$ cat src/rtl/muldiv_ctrl.sv
// Iterative MULT/DIV sequencer owning HI/LO.
// One WIDTH+1 adder is shared: shift/add for multiply, restoring shift/subtract for divide.
module muldiv_ctrl #(
    parameter int WIDTH = 32
) (
    input  logic             clk,
    input  logic             reset,
    input  logic             start,
    input  logic [5:0]       func,
    input  logic [WIDTH-1:0] op_a,
    input  logic [WIDTH-1:0] op_b,
    input  logic             kill,
    output logic             busy,
    output logic             done,
    output logic [WIDTH-1:0] hi,
    output logic [WIDTH-1:0] lo
);

    localparam int CW = $clog2(WIDTH) + 1;
    localparam logic [CW-1:0] CNT_LAST = CW'(WIDTH - 1);

    localparam logic [5:0] F_MFHI  = 6'h10;
    localparam logic [5:0] F_MTHI  = 6'h11;
    localparam logic [5:0] F_MFLO  = 6'h12;
    localparam logic [5:0] F_MTLO  = 6'h13;
    localparam logic [5:0] F_MULT  = 6'h18;
    localparam logic [5:0] F_MULTU = 6'h19;
    localparam logic [5:0] F_DIV   = 6'h1a;
    localparam logic [5:0] F_DIVU  = 6'h1b;

    // state | meaning
    // IDLE  | waiting for start; MT writes happen here
    // MUL   | one multiplier bit per cycle
    // DIV   | one quotient bit per cycle
    // FIX   | sign fixup and HI/LO write
    localparam logic [1:0] S_IDLE = 2'd0;
    localparam logic [1:0] S_MUL  = 2'd1;
    localparam logic [1:0] S_DIV  = 2'd2;
    localparam logic [1:0] S_FIX  = 2'd3;

    logic [1:0]       state_q, state_d;
    logic [CW-1:0]    cnt_q, cnt_d;
    logic [WIDTH-1:0] acc_hi_q, acc_hi_d;
    logic [WIDTH-1:0] acc_lo_q, acc_lo_d;
    logic [WIDTH-1:0] opnd_q, opnd_d;
    logic [WIDTH-1:0] raw_a_q, raw_a_d;
    logic             sign_quo_q, sign_quo_d;
    logic             sign_rem_q, sign_rem_d;
    logic             is_div_q, is_div_d;
    logic             div_zero_q, div_zero_d;
    logic [WIDTH-1:0] hi_q, hi_d;
    logic [WIDTH-1:0] lo_q, lo_d;
    logic             busy_q, busy_d;
    logic             done_q, done_d;

    logic             add_sub;
    logic [WIDTH:0]   add_a, add_b, sum;
    logic [WIDTH:0]   hi_sum;
    logic             op_signed;
    logic             a_neg, b_neg;
    logic [WIDTH-1:0] abs_a, abs_b;
    logic [2*WIDTH-1:0] prod;
    logic             func_known;

    // Divide feeds the shifted remainder plus the next dividend bit; multiply feeds the upper accumulator.
    always_comb begin
        add_sub = (state_q == S_DIV);
        add_a   = add_sub ? {acc_hi_q, acc_lo_q[WIDTH-1]} : {1'b0, acc_hi_q};
        add_b   = {1'b0, opnd_q};
        sum     = add_a + (add_b ^ {(WIDTH+1){add_sub}}) + (WIDTH+1)'(add_sub);
    end

    always_comb begin
        op_signed  = (func == F_MULT) || (func == F_DIV);
        a_neg      = op_signed & op_a[WIDTH-1];
        b_neg      = op_signed & op_b[WIDTH-1];
        abs_a      = a_neg ? -op_a : op_a;
        abs_b      = b_neg ? -op_b : op_b;
        prod       = {acc_hi_q, acc_lo_q};
        func_known = (func == F_MULT) || (func == F_MULTU) || (func == F_DIV)  ||
                     (func == F_DIVU) || (func == F_MTHI)  || (func == F_MTLO) ||
                     (func == F_MFHI) || (func == F_MFLO);
    end

    always_comb begin
        state_d    = state_q;
        cnt_d      = cnt_q;
        acc_hi_d   = acc_hi_q;
        acc_lo_d   = acc_lo_q;
        opnd_d     = opnd_q;
        raw_a_d    = raw_a_q;
        sign_quo_d = sign_quo_q;
        sign_rem_d = sign_rem_q;
        is_div_d   = is_div_q;
        div_zero_d = div_zero_q;
        hi_d       = hi_q;
        lo_d       = lo_q;
        done_d     = 1'b0;
        hi_sum     = {1'b0, acc_hi_q};

        case (state_q)
            S_IDLE: begin
                if (start) begin
                    case (func)
                        F_MULT, F_MULTU: begin
                            state_d    = S_MUL;
                            cnt_d      = '0;
                            acc_hi_d   = '0;
                            acc_lo_d   = abs_b;
                            opnd_d     = abs_a;
                            raw_a_d    = op_a;
                            sign_quo_d = a_neg ^ b_neg;
                            sign_rem_d = a_neg;
                            is_div_d   = 1'b0;
                            div_zero_d = 1'b0;
                        end
                        F_DIV, F_DIVU: begin
                            state_d    = S_DIV;
                            cnt_d      = '0;
                            acc_hi_d   = '0;
                            acc_lo_d   = abs_a;
                            opnd_d     = abs_b;
                            raw_a_d    = op_a;
                            sign_quo_d = a_neg ^ b_neg;
                            sign_rem_d = a_neg;
                            is_div_d   = 1'b1;
                            div_zero_d = (op_b == '0);
                        end
                        F_MTHI:  hi_d = op_a;
                        F_MTLO:  lo_d = op_a;
                        default: ;
                    endcase
                end
            end
            S_MUL: begin
                if (acc_lo_q[0]) hi_sum = sum;
                acc_hi_d = hi_sum[WIDTH:1];
                acc_lo_d = {hi_sum[0], acc_lo_q[WIDTH-1:1]};
                cnt_d    = cnt_q + CW'(1);
                if (cnt_q == CNT_LAST) state_d = S_FIX;
            end
            S_DIV: begin
                acc_hi_d = sum[WIDTH] ? {acc_hi_q[WIDTH-2:0], acc_lo_q[WIDTH-1]} : sum[WIDTH-1:0];
                acc_lo_d = {acc_lo_q[WIDTH-2:0], ~sum[WIDTH]};
                cnt_d    = cnt_q + CW'(1);
                if (cnt_q == CNT_LAST) state_d = S_FIX;
            end
            default: begin
                state_d = S_IDLE;
                done_d  = 1'b1;
                if (!is_div_q) begin
                    {hi_d, lo_d} = sign_quo_q ? -prod : prod;
                end else if (div_zero_q) begin
                    lo_d = '1;
                    hi_d = raw_a_q;
                end else begin
                    lo_d = sign_quo_q ? -acc_lo_q : acc_lo_q;
                    hi_d = sign_rem_q ? -acc_hi_q : acc_hi_q;
                end
            end
        endcase

        // Flush leaves HI/LO at their pre-operation values and drops any start in the same cycle.
        if (kill) begin
            state_d = S_IDLE;
            hi_d    = hi_q;
            lo_d    = lo_q;
            done_d  = 1'b0;
        end

        busy_d = (state_d != S_IDLE);
    end

    always_ff @(posedge clk or posedge reset) begin
        if (reset) begin
            state_q    <= S_IDLE;
            cnt_q      <= '0;
            acc_hi_q   <= '0;
            acc_lo_q   <= '0;
            opnd_q     <= '0;
            raw_a_q    <= '0;
            sign_quo_q <= 1'b0;
            sign_rem_q <= 1'b0;
            is_div_q   <= 1'b0;
            div_zero_q <= 1'b0;
            hi_q       <= '0;
            lo_q       <= '0;
            busy_q     <= 1'b0;
            done_q     <= 1'b0;
        end else begin
            state_q    <= state_d;
            cnt_q      <= cnt_d;
            acc_hi_q   <= acc_hi_d;
            acc_lo_q   <= acc_lo_d;
            opnd_q     <= opnd_d;
            raw_a_q    <= raw_a_d;
            sign_quo_q <= sign_quo_d;
            sign_rem_q <= sign_rem_d;
            is_div_q   <= is_div_d;
            div_zero_q <= div_zero_d;
            hi_q       <= hi_d;
            lo_q       <= lo_d;
            busy_q     <= busy_d;
            done_q     <= done_d;
        end
    end

`ifndef SYNTHESIS
    always_ff @(posedge clk) begin
        if (!reset && state_q == S_IDLE && start && !kill && !func_known)
            $display("muldiv_ctrl: warning: unsupported func 0x%h ignored", func);
    end
`endif

    assign busy = busy_q;
    assign done = done_q;
    assign hi   = hi_q;
    assign lo   = lo_q;

endmodule

$ cat config.mk
export PLATFORM = ihp-sg13g2
export DESIGN_NAME = muldiv_ctrl
export DESIGN_NICKNAME = d
export VERILOG_FILES = /design/src/rtl/muldiv_ctrl.sv
export SDC_FILE = /design/constraint.sdc
export NUM_CORES = 1
export LEC_CHECK = 0
export BUFFER_PORTS_ARGS = -buffer_cell sg13g2_buf_1
export CORE_MARGIN = 20
export CORE_UTILIZATION = 63
export CTS_BUF_LIST = sg13g2_buf_8 sg13g2_buf_16
export CTS_CLUSTER_DIAMETER = 150
export DETAILED_ROUTE_END_ITERATION = 8
export GPL_TIMING_DRIVEN = 0
export PLACE_DENSITY = 0.87
export RECOVER_POWER = 50
export SYNTH_ARGS = -nofsm -noshare
export SYNTH_HDL_FRONTEND = slang
export SYNTH_SLANG_ARGS = --single-unit
$ cat constraint.sdc
create_clock -name clk -period 4.9 [get_ports clk]
set_input_delay 0.735 -clock clk [delete_from_list [all_inputs] [get_ports clk]]
set_output_delay 0.735 -clock clk [all_outputs]
set_load 0.01 [all_outputs]
==> impl_metrics.env, run 1 <==
export IMPL_status="finished, final reports clean"
export IMPL_overflow=0
export IMPL_detailedRoute_firstPassIterationCount=6
export IMPL_place_detailed_hpwl_um=93700
export IMPL_number_of_max_fanout_violations_in_the_final_report=0
export IMPL_detail_route_wirelength_um=114000
export IMPL_critical_path_arrival_ps=4920
export IMPL_net_switching_power_w=0.00285
export IMPL_floorplan_die_height_um=269
export IMPL_hold_path_class="reg -> reg"
export IMPL_cell_internal_pwr_w=0.00498
export IMPL_metal3RoutedLength_um=46300
export IMPL_synth_seq_cells=206
export IMPL_share_of_total_power_in_combinational_logic_pct=44.4
export IMPL_grt_first_pass_wirelength_um=163000
export IMPL_routability_congestion=0.588
export IMPL_routedLengthmetal2_um=41500
export IMPL_register_area_mm2=0.0101
export IMPL_io_pins=140
export IMPL_n_antenna_cell=0
export IMPL_fp_dieW_um=269
export IMPL_post_cts_repair_setup_buffers=0
export IMPL_route_metal4_wl_um=23700
export IMPL_num_fill_cells=2442
export IMPL_grt_start_max_net_pins=9
export IMPL_timing_critical_path_from_type="flip-flop"
export IMPL_multiInputGateArea_mm2=0.0197
export IMPL_io_buffers=110
export IMPL_critPathKind="reg -> reg"
export IMPL_pwr_share_seq_pct=37.2
export IMPL_power_share_switching_pct=36.4
export IMPL_post_route_minimum_period_ps=4730
export IMPL_timing_fmax_ghz=0.211
export IMPL_antenna_violations_before_repair=0
export IMPL_timing_clock_skew_ps=15.4
export IMPL_post_cts_resized_instances=3
export IMPL_number_of_library_cell_types_mapped_by_synthesis=35
export IMPL_sort_of_element_at_the_end_of_the_critical_path="flip-flop"
export IMPL_finish_instance_area_mm2=0.0370
export IMPL_timing_max_transition_violations_final=0
export IMPL_post_cts_hold_buffers=0
export IMPL_tap_cell_count=0
export IMPL_area_delta_synth_final_pct=11.5
export IMPL_worstPathMaxFanout=8
export IMPL_power_clock_fraction_pct=18.4
export IMPL_htree_num_levels=2
export IMPL_via_count=22600
export IMPL_fin_total_pwr_w=0.00783
export IMPL_detail_route_vias_per_cell=7.71
export IMPL_timing_max_cap_violations=0
export IMPL_cts_root_buf="buf_8"
export IMPL_hold_worst_slack_ps=284
export IMPL_initial_utilization_pct=64.9
export IMPL_layout_worst_path_cycle_share_pct=96.6
export IMPL_leakagePower_nw=1100
export IMPL_hold_viol=0
export IMPL_finalCoreUtilization_pct=72.4
export IMPL_seq_area_frac_synth_pct=30.4
export IMPL_synth_yosys_warnings=1
export IMPL_dp_worst_setup_slack_ps=-176
export IMPL_postSynthNetCount=2641
export IMPL_layout_drive_gt1_share_pct=3.85
export IMPL_setup_repair_after_global_routing_missed_its_margin="no"
export IMPL_ant_nets=0
export IMPL_cts_tree="done"
export IMPL_average_wire_per_standard_cell_um=38.8
export IMPL_insertion_delay_ps=320
export IMPL_finish_net_count=3006
export IMPL_total_clock_buffers_created_by_cts=31
export IMPL_cellPowerDensity_mw_per_mm2=212
export IMPL_timing_max_slew_rel_slack_pct=81.9
export IMPL_drc=0
export IMPL_synthesis_area_mm2=0.0332
export IMPL_synthesis_instances=2567
export IMPL_final_setup_viol_count=0
export IMPL_clk_path_buf_depth=3
export IMPL_worst_endpoint_required_ps=5080
export IMPL_drt_first_iter_violations=3137
export IMPL_post_dp_cell_area_mm2=0.0356
export IMPL_cts_reportedPaths_clkPinSlew_ps=30
export IMPL_grt_pass1_vias=20600
export IMPL_worst_slew_pin_slew_ps=453
export IMPL_syn_avg_cell_area_um2=12.9
export IMPL_clock_sink_count=206
export IMPL_peakVddDrop_uv=6670
export IMPL_design_core_area_mm2=0.0511
export IMPL_final_critical_path_setup_slack_ps=166
export IMPL_num_rows=59
export IMPL_globalRouteTotalUtil_pct=20.0
export IMPL_die_area_mm2=0.0726
==> power groups by stage <==
stage / logic (W) / clock network [W] / registers (W)
global route: 0.00367 / 0.00147 / 0.00293
finish: 0.00347 / 0.00144 / 0.00291
CTS: 0.00332 / 0.00141 / 0.00291
detailed placement: 0.00328 / 0 / 0.00292
global placement: 0.00302 / 0 / 0.00295
floorplan: 0.00229 / 0 / 0.00293
==> path summary, 6_finish.rpt <==
path | end | slack (ps) | cells after the start | startpoint
worst max register to register | acc_lo_q[20] | 170 | 24 | state_q[0]
worst min register to register | hi[10] | 280 | 2 | hi[10]
min in group asynchronous | acc_hi_q[22] | 1090 | 4 | reset
worst max-delay path | acc_lo_q[20] | 170 | 24 | state_q[0]
max in group asynchronous | acc_hi_q[4] | 3090 | 6 | reset
worst min-delay path | hi[10] | 280 | 2 | hi[10]
==> placed cells by master, fill, tap and decap left out, drive strengths merged <==
| cell | n |
|---|---|
| buf | 703 |
| o21ai | 329 |
| nand2 | 274 |
| dfrbpq | 206 |
| nor2 | 188 |
| a21oi | 169 |
| xnor2 | 152 |
| inv | 107 |
| mux2 | 102 |
| nand3 | 96 |
| a221oi | 86 |
| a22oi | 81 |
| nand2b | 67 |
| nor3 | 59 |
| and2 | 51 |
| xor2 | 48 |
| nor2b | 42 |
| a21o | 40 |
| nor4 | 28 |
| nand3b | 25 |
| or2 | 23 |
| nand4 | 19 |
| and3 | 15 |
| or3 | 9 |
| or4 | 8 |
| and4 | 6 |
==> Yosys cell counts <==
library cell    n  area share (%)
o21ai_1       329             9.0
buf_1         276             6.0
nand2_1       273             6.0
dfrbpq_1      206              30
nor2_1        187             4.1
a21oi_1       168             4.6
xnor2_1       152             6.7
inv_1         106             1.7
mux2_1        102             5.6
nand3_1        96             2.6
a221oi_1       86             3.8
a22oi_1        81             2.7
nand2b_1       66             1.8
nor3_1         58             1.6
and2_1         51             1.4
xor2_1         48             2.1
nor2b_1        42             1.1
a21o_1         40             1.5
buf_2          33            0.90
buf_4          26             1.1
nand3b_1       25            0.96
nor4_1         24            0.79
or2_1          23            0.63
nand4_1        19            0.62
and3_1         15            0.57
or3_1           9            0.34
or4_1           8            0.35
and4_1          6            0.26
nor4_2          4            0.26
buf_8           3            0.21
a21oi_2         1           0.044
nand2_2         1           0.033
nand2b_2        1           0.044
nor2_2          1           0.033
nor3_2          1           0.049
==> per-layer routing <==
layer   vias up  global-route usage [%]  share of wire [%]
Metal1     9676                       -                  -
Metal2    10200                    44.3                 36
Metal3     2527                    29.4                 41
Metal4      233                    7.90                 21
Metal5        -                   0.629                2.1
==> through the flow <==
stage,TNS [ps],instances
finish,0,2933
global route,0,2933
CTS,0,2933
detailed placement,-1070,2899
global placement,-166870,2677
floorplan,0,2567
==> worst max-delay path, cell delays in order, from the launching register on <==
cell and delay, ps:
dfrbpq_1 190, buf_4 100, buf_1 180, nor2b_1 90, buf_2 150, buf_4 140
buf_1 210, buf_4 180, buf_1 220, buf_4 180, buf_1 230, buf_4 190
buf_1 250, buf_2 170, buf_2 180, buf_2 160, buf_1 260, buf_2 180
buf_2 170, buf_1 150, buf_1 250, buf_1 230, buf_1 260, a22oi_1 150
a22oi_1 110
==> cell families after synthesis <==
logic type	synth area share, %
simple gates	23.6
compound gates	21.6
buf+inv	10.0
flops	30.4
xor+xnor	8.76
mux	5.58
==> layout make-up <==
cell class              count  area share (%)
plain buffers             338            7.44
inverters                 106            1.56
multi-input cells        1917            53.4
flip-flops and latches    206            27.3
repair buffers            332            6.55
clock buffers              33            3.75
clock inverters             1          0.0196
==> registers in the layout, summed over array words and instances (netlist names), 2 cells and up <==
name      cells
cnt_q         6
raw_a_q      32
state_q       2
acc_hi_q     32
lo           32
acc_lo_q     32
opnd_q       32
hi           32
(Power assumes the default switching activity.)
==> inputs of run 2 (changes only) <==
--- a/config.mk
+++ b/config.mk
@@ -5,14 +5,14 @@
 export SDC_FILE = /design/constraint.sdc
 export NUM_CORES = 1
 export LEC_CHECK = 0
-export BUFFER_PORTS_ARGS = -buffer_cell sg13g2_buf_1
 export CORE_MARGIN = 20
-export CORE_UTILIZATION = 63
+export CORE_UTILIZATION = 65
 export CTS_BUF_LIST = sg13g2_buf_8 sg13g2_buf_16
 export CTS_CLUSTER_DIAMETER = 150
 export DETAILED_ROUTE_END_ITERATION = 8
+export DONT_BUFFER_PORTS = 1
 export GPL_TIMING_DRIVEN = 0
-export PLACE_DENSITY = 0.87
+export PLACE_DENSITY = 0.86
 export RECOVER_POWER = 50
 export SYNTH_ARGS = -nofsm -noshare
 export SYNTH_HDL_FRONTEND = slang
==> impl_metrics.env, run 2 (same netlist as run 1, synthesis figures left out) <==
export IMPL_status="finished, final reports clean"
export IMPL_timing_critical_path_max_delay_family="buffers and inverters"
export IMPL_finish_instance_area_mm2=0.0362
export IMPL_num_fill_cells=2405
export IMPL_post_dp_cell_area_mm2=0.0348
export IMPL_grt_pass1_vias=20000
export IMPL_cts_root_buf="buf_8"
export IMPL_die_area_mm2=0.0707
export IMPL_cellPowerDensity_mw_per_mm2=216
export IMPL_htree_num_levels=2
export IMPL_share_of_total_power_in_combinational_logic_pct=44.0
export IMPL_net_switching_power_w=0.00285
export IMPL_cell_internal_pwr_w=0.00495
export IMPL_summed_negative_setup_slack_over_all_endpoints_ps=0
export IMPL_total_clock_buffers_created_by_cts=31
export IMPL_antenna_violations_before_repair=0
export IMPL_insertion_delay_ps=330
export IMPL_peakVddDrop_uv=5030
export IMPL_num_rows=59
export IMPL_pwr_share_seq_pct=37.6
export IMPL_power_share_switching_pct=36.6
export IMPL_setup_repair_after_global_routing_missed_its_margin="no"
export IMPL_detailedRoute_firstPassIterationCount=5
export IMPL_timing_rr_start="state_q[0]"
export IMPL_hold_path_class="reg -> reg"
export IMPL_io_pins=140
export IMPL_grt_first_pass_wirelength_um=162000
export IMPL_timing_max_slew_rel_slack_pct=82.0
export IMPL_floorplan_die_height_um=266
export IMPL_cts_reportedPaths_clkPinSlew_ps=30
export IMPL_drc=0
export IMPL_fin_total_pwr_w=0.00781
export IMPL_n_antenna_cell=0
export IMPL_worstPathBufferInverterCount=21
export IMPL_critical_path_slowest_cell="buf_1"
export IMPL_ant_nets=0
export IMPL_place_detailed_hpwl_um=94100
export IMPL_overflow=0
export IMPL_drt_first_iter_violations=3253
export IMPL_clk_path_buf_depth=3
export IMPL_area_delta_synth_final_pct=9.11
export IMPL_hold_viol=0
export IMPL_timing_clock_skew_ps=15.6
export IMPL_leakagePower_nw=1100
export IMPL_detail_route_vias_per_cell=7.97
export IMPL_power_clock_fraction_pct=18.4
export IMPL_fp_dieW_um=266
export IMPL_worstPathMaxFanout=8
export IMPL_reg2reg_slack_ps=100
export IMPL_layout_worst_path_cycle_share_pct=98.0
export IMPL_layout_drive_gt1_share_pct=4.08
export IMPL_critical_path_arrival_ps=4980
export IMPL_grt_start_max_net_pins=9
export IMPL_timing_critical_path_cells="buf_4 > buf_1 > nor2b_1 > buf_2 > buf_4 > buf_1 > buf_4 > buf_1 > buf_4 > buf_1 > buf_4 > buf_1 > buf_2 > buf_2 > buf_2 > buf_1 > buf_2 > buf_1 > buf_1 > buf_2 > buf_1 > buf_1 > a22oi_1 > a22oi_1"
export IMPL_routability_congestion=0.638
export IMPL_rr_worst_depth=24
export IMPL_layout_cells_most_common_list="buf_1, o21ai_1, nand2_1"
export IMPL_via_count=22500
export IMPL_average_wire_per_standard_cell_um=40.3
export IMPL_number_of_max_fanout_violations_in_the_final_report=0
export IMPL_critPathMaxStageDelay_ps=270
export IMPL_clock_sink_count=206
export IMPL_timing_max_cap_violations=0
export IMPL_worst_hold_depth=2
export IMPL_final_setup_viol_count=0
export IMPL_cts_tree="done"
export IMPL_initial_utilization_pct=65.9
export IMPL_timing_critical_path_from_type="flip-flop"
export IMPL_timing_hold_worst_endpoint="raw_a_q[11]"
export IMPL_design_core_area_mm2=0.0503
export IMPL_critPathKind="reg -> reg"
export IMPL_mostFrequentLayoutCell="buf_1"
export IMPL_globalRouteTotalUtil_pct=20.7
export IMPL_tap_cell_count=0
export IMPL_post_cts_hold_buffers=0
export IMPL_timing_fmax_ghz=0.208
export IMPL_io_buffers=0
export IMPL_hold_start="raw_a_q[11]"
export IMPL_worst_slew_pin_slew_ps=451
export IMPL_worst_endpoint_required_ps=5080
export IMPL_detail_route_wirelength_um=114000
export IMPL_finish_net_count=2895
export IMPL_worst_r2r_endpoint="acc_lo_q[20]"
export IMPL_post_route_minimum_period_ps=4800
export IMPL_timing_max_transition_violations_final=0
export IMPL_critical_path_most_common_cell="buf_1"
export IMPL_sort_of_element_at_the_end_of_the_critical_path="flip-flop"
## run 2: cell types whose count changed in the layout (fill, tap and decap cells not counted), sizes merged
cell  before  now
buf      703  592
## run 2: worst max-delay path by stage
| stage | start | end | slack, ps | depth (start not counted) |
|---|---|---|---|---|
| global placement | reset | acc_hi_q[13] | -860 | 1 |
| CTS | state_q[1] | acc_lo_q[5] | 8 | 28 |
| detailed placement | state_q[1] | acc_lo_q[5] | -380 | 28 |
| finish | state_q[0] | acc_lo_q[20] | 100 | 24 |
| global route | state_q[0] | acc_lo_q[20] | 50 | 24 |
| floorplan | reset | acc_hi_q[0] | 470 | 1 |
## run 2: repair_timing
item	in CTS	in global routing
endpoints found under the setup margin	48	53
resized for setup	4	6
pin swaps	0	0
setup buffers	0	0
## run 2: area by class of cell
class                   instances  area, um2  share of cell area [%]
flip-flops and latches        206      10100                    27.9
multi-input cells            1917      19700                    54.6
plain buffers                 338       2750                    7.60
repair buffers                221       1620                    4.48
clock buffers                  33       1390                    3.84
clock inverters                 1       7.26                  0.0201
inverters                     106        577                    1.60
## run 2: worst min-delay path, cell delays in order, from the launching register on
cell and delay, ps:
dfrbpq_1 180, nand2_1 40, o21ai_1 40
## run 2: power by group through the flow
stage          sequential [W]  combinational, W  clock, W
6_report              0.00294           0.00343   0.00143
3_3_place_gp          0.00298           0.00296         0
5_1_grt               0.00296           0.00361   0.00147
2_1_floorplan         0.00293           0.00229         0
3_5_place_dp          0.00295           0.00323         0
4_1_cts               0.00293           0.00327   0.00141
## run 2: per-layer routing
layer | global-route usage (%) | routed length (um) | up-vias
Metal1 | - | - | 9465
Metal2 | 44.9 | 40700 | 10200
Metal3 | 30.8 | 46600 | 2629
Metal4 | 8.84 | 24200 | 242
Metal5 | 0.641 | 2230 | -
## run 2: stage by stage
stage	setup slack [ps]	cells	util [%]	hold slack (ps)
2_1_floorplan	466	2567	-	260
3_3_place_gp	-855	2567	65.9	276
3_5_place_dp	-378	2788	69.1	278
4_1_cts	7.57	2822	71.9	285
5_1_grt	46.5	2822	71.9	311
6_report	97.7	2822	71.9	292
==> inputs of run 3 (changes only) <==
--- a/config.mk
+++ b/config.mk
@@ -5,6 +5,7 @@
 export SDC_FILE = /design/constraint.sdc
 export NUM_CORES = 1
 export LEC_CHECK = 0
+export CORE_ASPECT_RATIO = 1.75
 export CORE_MARGIN = 20
 export CORE_UTILIZATION = 65
 export CTS_BUF_LIST = sg13g2_buf_8 sg13g2_buf_16
@@ -14,6 +15,7 @@
 export GPL_TIMING_DRIVEN = 0
 export PLACE_DENSITY = 0.86
 export RECOVER_POWER = 50
+export SLEW_MARGIN = 20
 export SYNTH_ARGS = -nofsm -noshare
 export SYNTH_HDL_FRONTEND = slang
 export SYNTH_SLANG_ARGS = --single-unit
==> impl_metrics.env, run 3 (same netlist as run 1, synthesis figures left out) <==
export IMPL_num_rows=78
export IMPL_metal3RoutedLength_um=39200
export IMPL_post_cts_hold_buffers=0
export IMPL_critPathKind="reg -> reg"
export IMPL_ant_nets=0
export IMPL_routedLengthmetal2_um=44000
export IMPL_layout_cells_most_common_list="buf_1, o21ai_1, nand2_1"
export IMPL_fp_dieW_um=211
export IMPL_setup_worst_path_start="state_q[1]"
export IMPL_layout_worst_path_cycle_share_pct=97.1
export IMPL_average_wire_per_standard_cell_um=42.0
export IMPL_final_cell_count_no_fill=2822
export IMPL_route_metal4_wl_um=34100
export IMPL_antenna_violations_before_repair=0
export IMPL_io_buffers=0
export IMPL_timing_max_slew_rel_slack_pct=83.0
export IMPL_detail_route_vias_per_cell=8.02
export IMPL_floorplan_die_height_um=339
export IMPL_die_area_mm2=0.0714
export IMPL_register_area_mm2=0.0101
export IMPL_timing_clock_skew_ps=12.7
export IMPL_design_core_area_mm2=0.0502
export IMPL_finish_instance_area_mm2=0.0363
export IMPL_critPathMaxStageDelay_ps=280
export IMPL_numPlacedInstances=2788
export IMPL_routability_congestion=0.602
export IMPL_peakVddDrop_uv=3660
export IMPL_status="finished, final reports clean"
export IMPL_timing_critical_path_max_delay_family="buffers and inverters"
export IMPL_insertion_delay_ps=260
export IMPL_critical_path_arrival_ps=4860
export IMPL_detail_route_wirelength_um=118000
export IMPL_clk_path_buf_depth=3
export IMPL_worst_endpoint_required_ps=5000
export IMPL_cts_root_buf="buf_16"
export IMPL_num_fill_cells=2385
export IMPL_timing_max_transition_violations_final=0
export IMPL_cellPowerDensity_mw_per_mm2=221
export IMPL_timing_rr_start="state_q[1]"
export IMPL_place_detailed_hpwl_um=98000
export IMPL_overflow=0
export IMPL_hold_viol=0
export IMPL_n_antenna_cell=0
export IMPL_cts_tree="done"
export IMPL_worst_slew_pin_slew_ps=426
export IMPL_cts_reportedPaths_clkPinSlew_ps=30
export IMPL_initial_utilization_pct=66.0
export IMPL_timing_max_cap_violations=0
export IMPL_summed_negative_setup_slack_over_all_endpoints_ps=0
export IMPL_critical_path_slowest_cell="buf_1"
export IMPL_htree_num_levels=2
export IMPL_mostFrequentLayoutCell="buf_1"
export IMPL_timing_fmax_ghz=0.210
export IMPL_critical_path_most_common_cell="buf_1"
export IMPL_globalRouteTotalUtil_pct=21.3
export IMPL_area_delta_synth_final_pct=9.41
export IMPL_grt_start_max_net_pins=9
export IMPL_hold_start="raw_a_q[7]"
export IMPL_final_critical_path_setup_slack_ps=143
export IMPL_layout_drive_gt1_share_pct=3.90
export IMPL_hold_path_class="reg -> reg"
export IMPL_clock_sink_count=206
export IMPL_worstPathBufferInverterCount=22
export IMPL_leakagePower_nw=1090
export IMPL_drc=0
export IMPL_io_pins=140
export IMPL_post_dp_cell_area_mm2=0.0348
export IMPL_total_clock_buffers_created_by_cts=31
export IMPL_final_setup_viol_count=0
export IMPL_number_of_max_fanout_violations_in_the_final_report=0
export IMPL_post_route_minimum_period_ps=4760
export IMPL_tap_cell_count=0
export IMPL_dp_worst_setup_slack_ps=34.9
export IMPL_detailedRoute_firstPassIterationCount=7
export IMPL_drt_first_iter_violations=3197
export IMPL_fin_total_pwr_w=0.00802
export IMPL_sort_of_element_at_the_end_of_the_critical_path="flip-flop"
export IMPL_via_count=22600
export IMPL_timing_critical_path_from_type="flip-flop"
export IMPL_grt_pass1_vias=20000
export IMPL_multiInputGateArea_mm2=0.0197
export IMPL_setup_repair_after_global_routing_missed_its_margin="no"
export IMPL_finish_net_count=2895
export IMPL_worstPathMaxFanout=8
export IMPL_grt_first_pass_wirelength_um=166000
[run 3: changes by cell type in the layout (fill, tap and decap cells not counted)]
cell,before,now
buf_2,42,37
buf_1,488,493
buf_16,28,33
buf_8,8,3
[run 3: worst paths after layout]
check	cells after the start	endpoint	slack, ps
worst max-delay path	26	acc_lo_q[3]	140
worst min-delay path	2	raw_a_q[7]	290
worst max register to register	26	acc_lo_q[3]	140
worst min register to register	2	raw_a_q[7]	290
max in group asynchronous	5	raw_a_q[14]	3010
min in group asynchronous	2	acc_hi_q[9]	970
[run 3: cell type report]
| type | count | share of cell area [%] |
|---|---|---|
| Multi-Input combinational cell | 1917 | 54.4 |
| Sequential cell | 206 | 27.8 |
| Buffer | 338 | 7.58 |
| Timing Repair Buffer | 221 | 4.44 |
| Clock buffer | 33 | 4.13 |
| Inverter | 106 | 1.59 |
| Clock inverter | 1 | 0.0200 |
[run 3: worst register-to-register path: stages (launching register included)]
cell	delay, ps
dfrbpq_1	170
buf_4	100
nand2b_1	50
buf_4	120
buf_8	90
buf_1	200
buf_4	180
buf_1	240
buf_4	200
buf_4	110
buf_1	280
buf_2	190
buf_2	210
buf_2	190
buf_1	280
buf_2	210
buf_4	140
buf_1	210
nand2_2	160
nor2_1	90
buf_2	120
buf_1	200
buf_2	150
buf_1	240
buf_2	170
buf_1	200
a221oi_1	130
[run 3: per-layer routing]
layer	up-vias	track usage, %	part of all wire [%]
Metal1	9460	-	-
Metal2	10200	49.9	37
Metal3	2710	24.1	33
Metal4	228	15.8	29
Metal5	-	0.0679	0.95
[run 3: power by group]
part,internal [W],switching [W],total (W)
logic,0.00125,0.00230,0.00355
clock network,0.000981,0.000538,0.00152
registers,0.00280,0.000139,0.00294
[run 3: timing repair]
action | CTS | global route
setup buffers | 0 | 0
resized for setup | 0 | 5
setup endpoints to repair | 0 | 31
[run 3: stage by stage]
stage	hold slack, ps	util (%)
detailed placement	274	69.2
floorplan	260	-
CTS	281	72.2
finish	285	72.2
global placement	270	66.0
global route	299	72.2
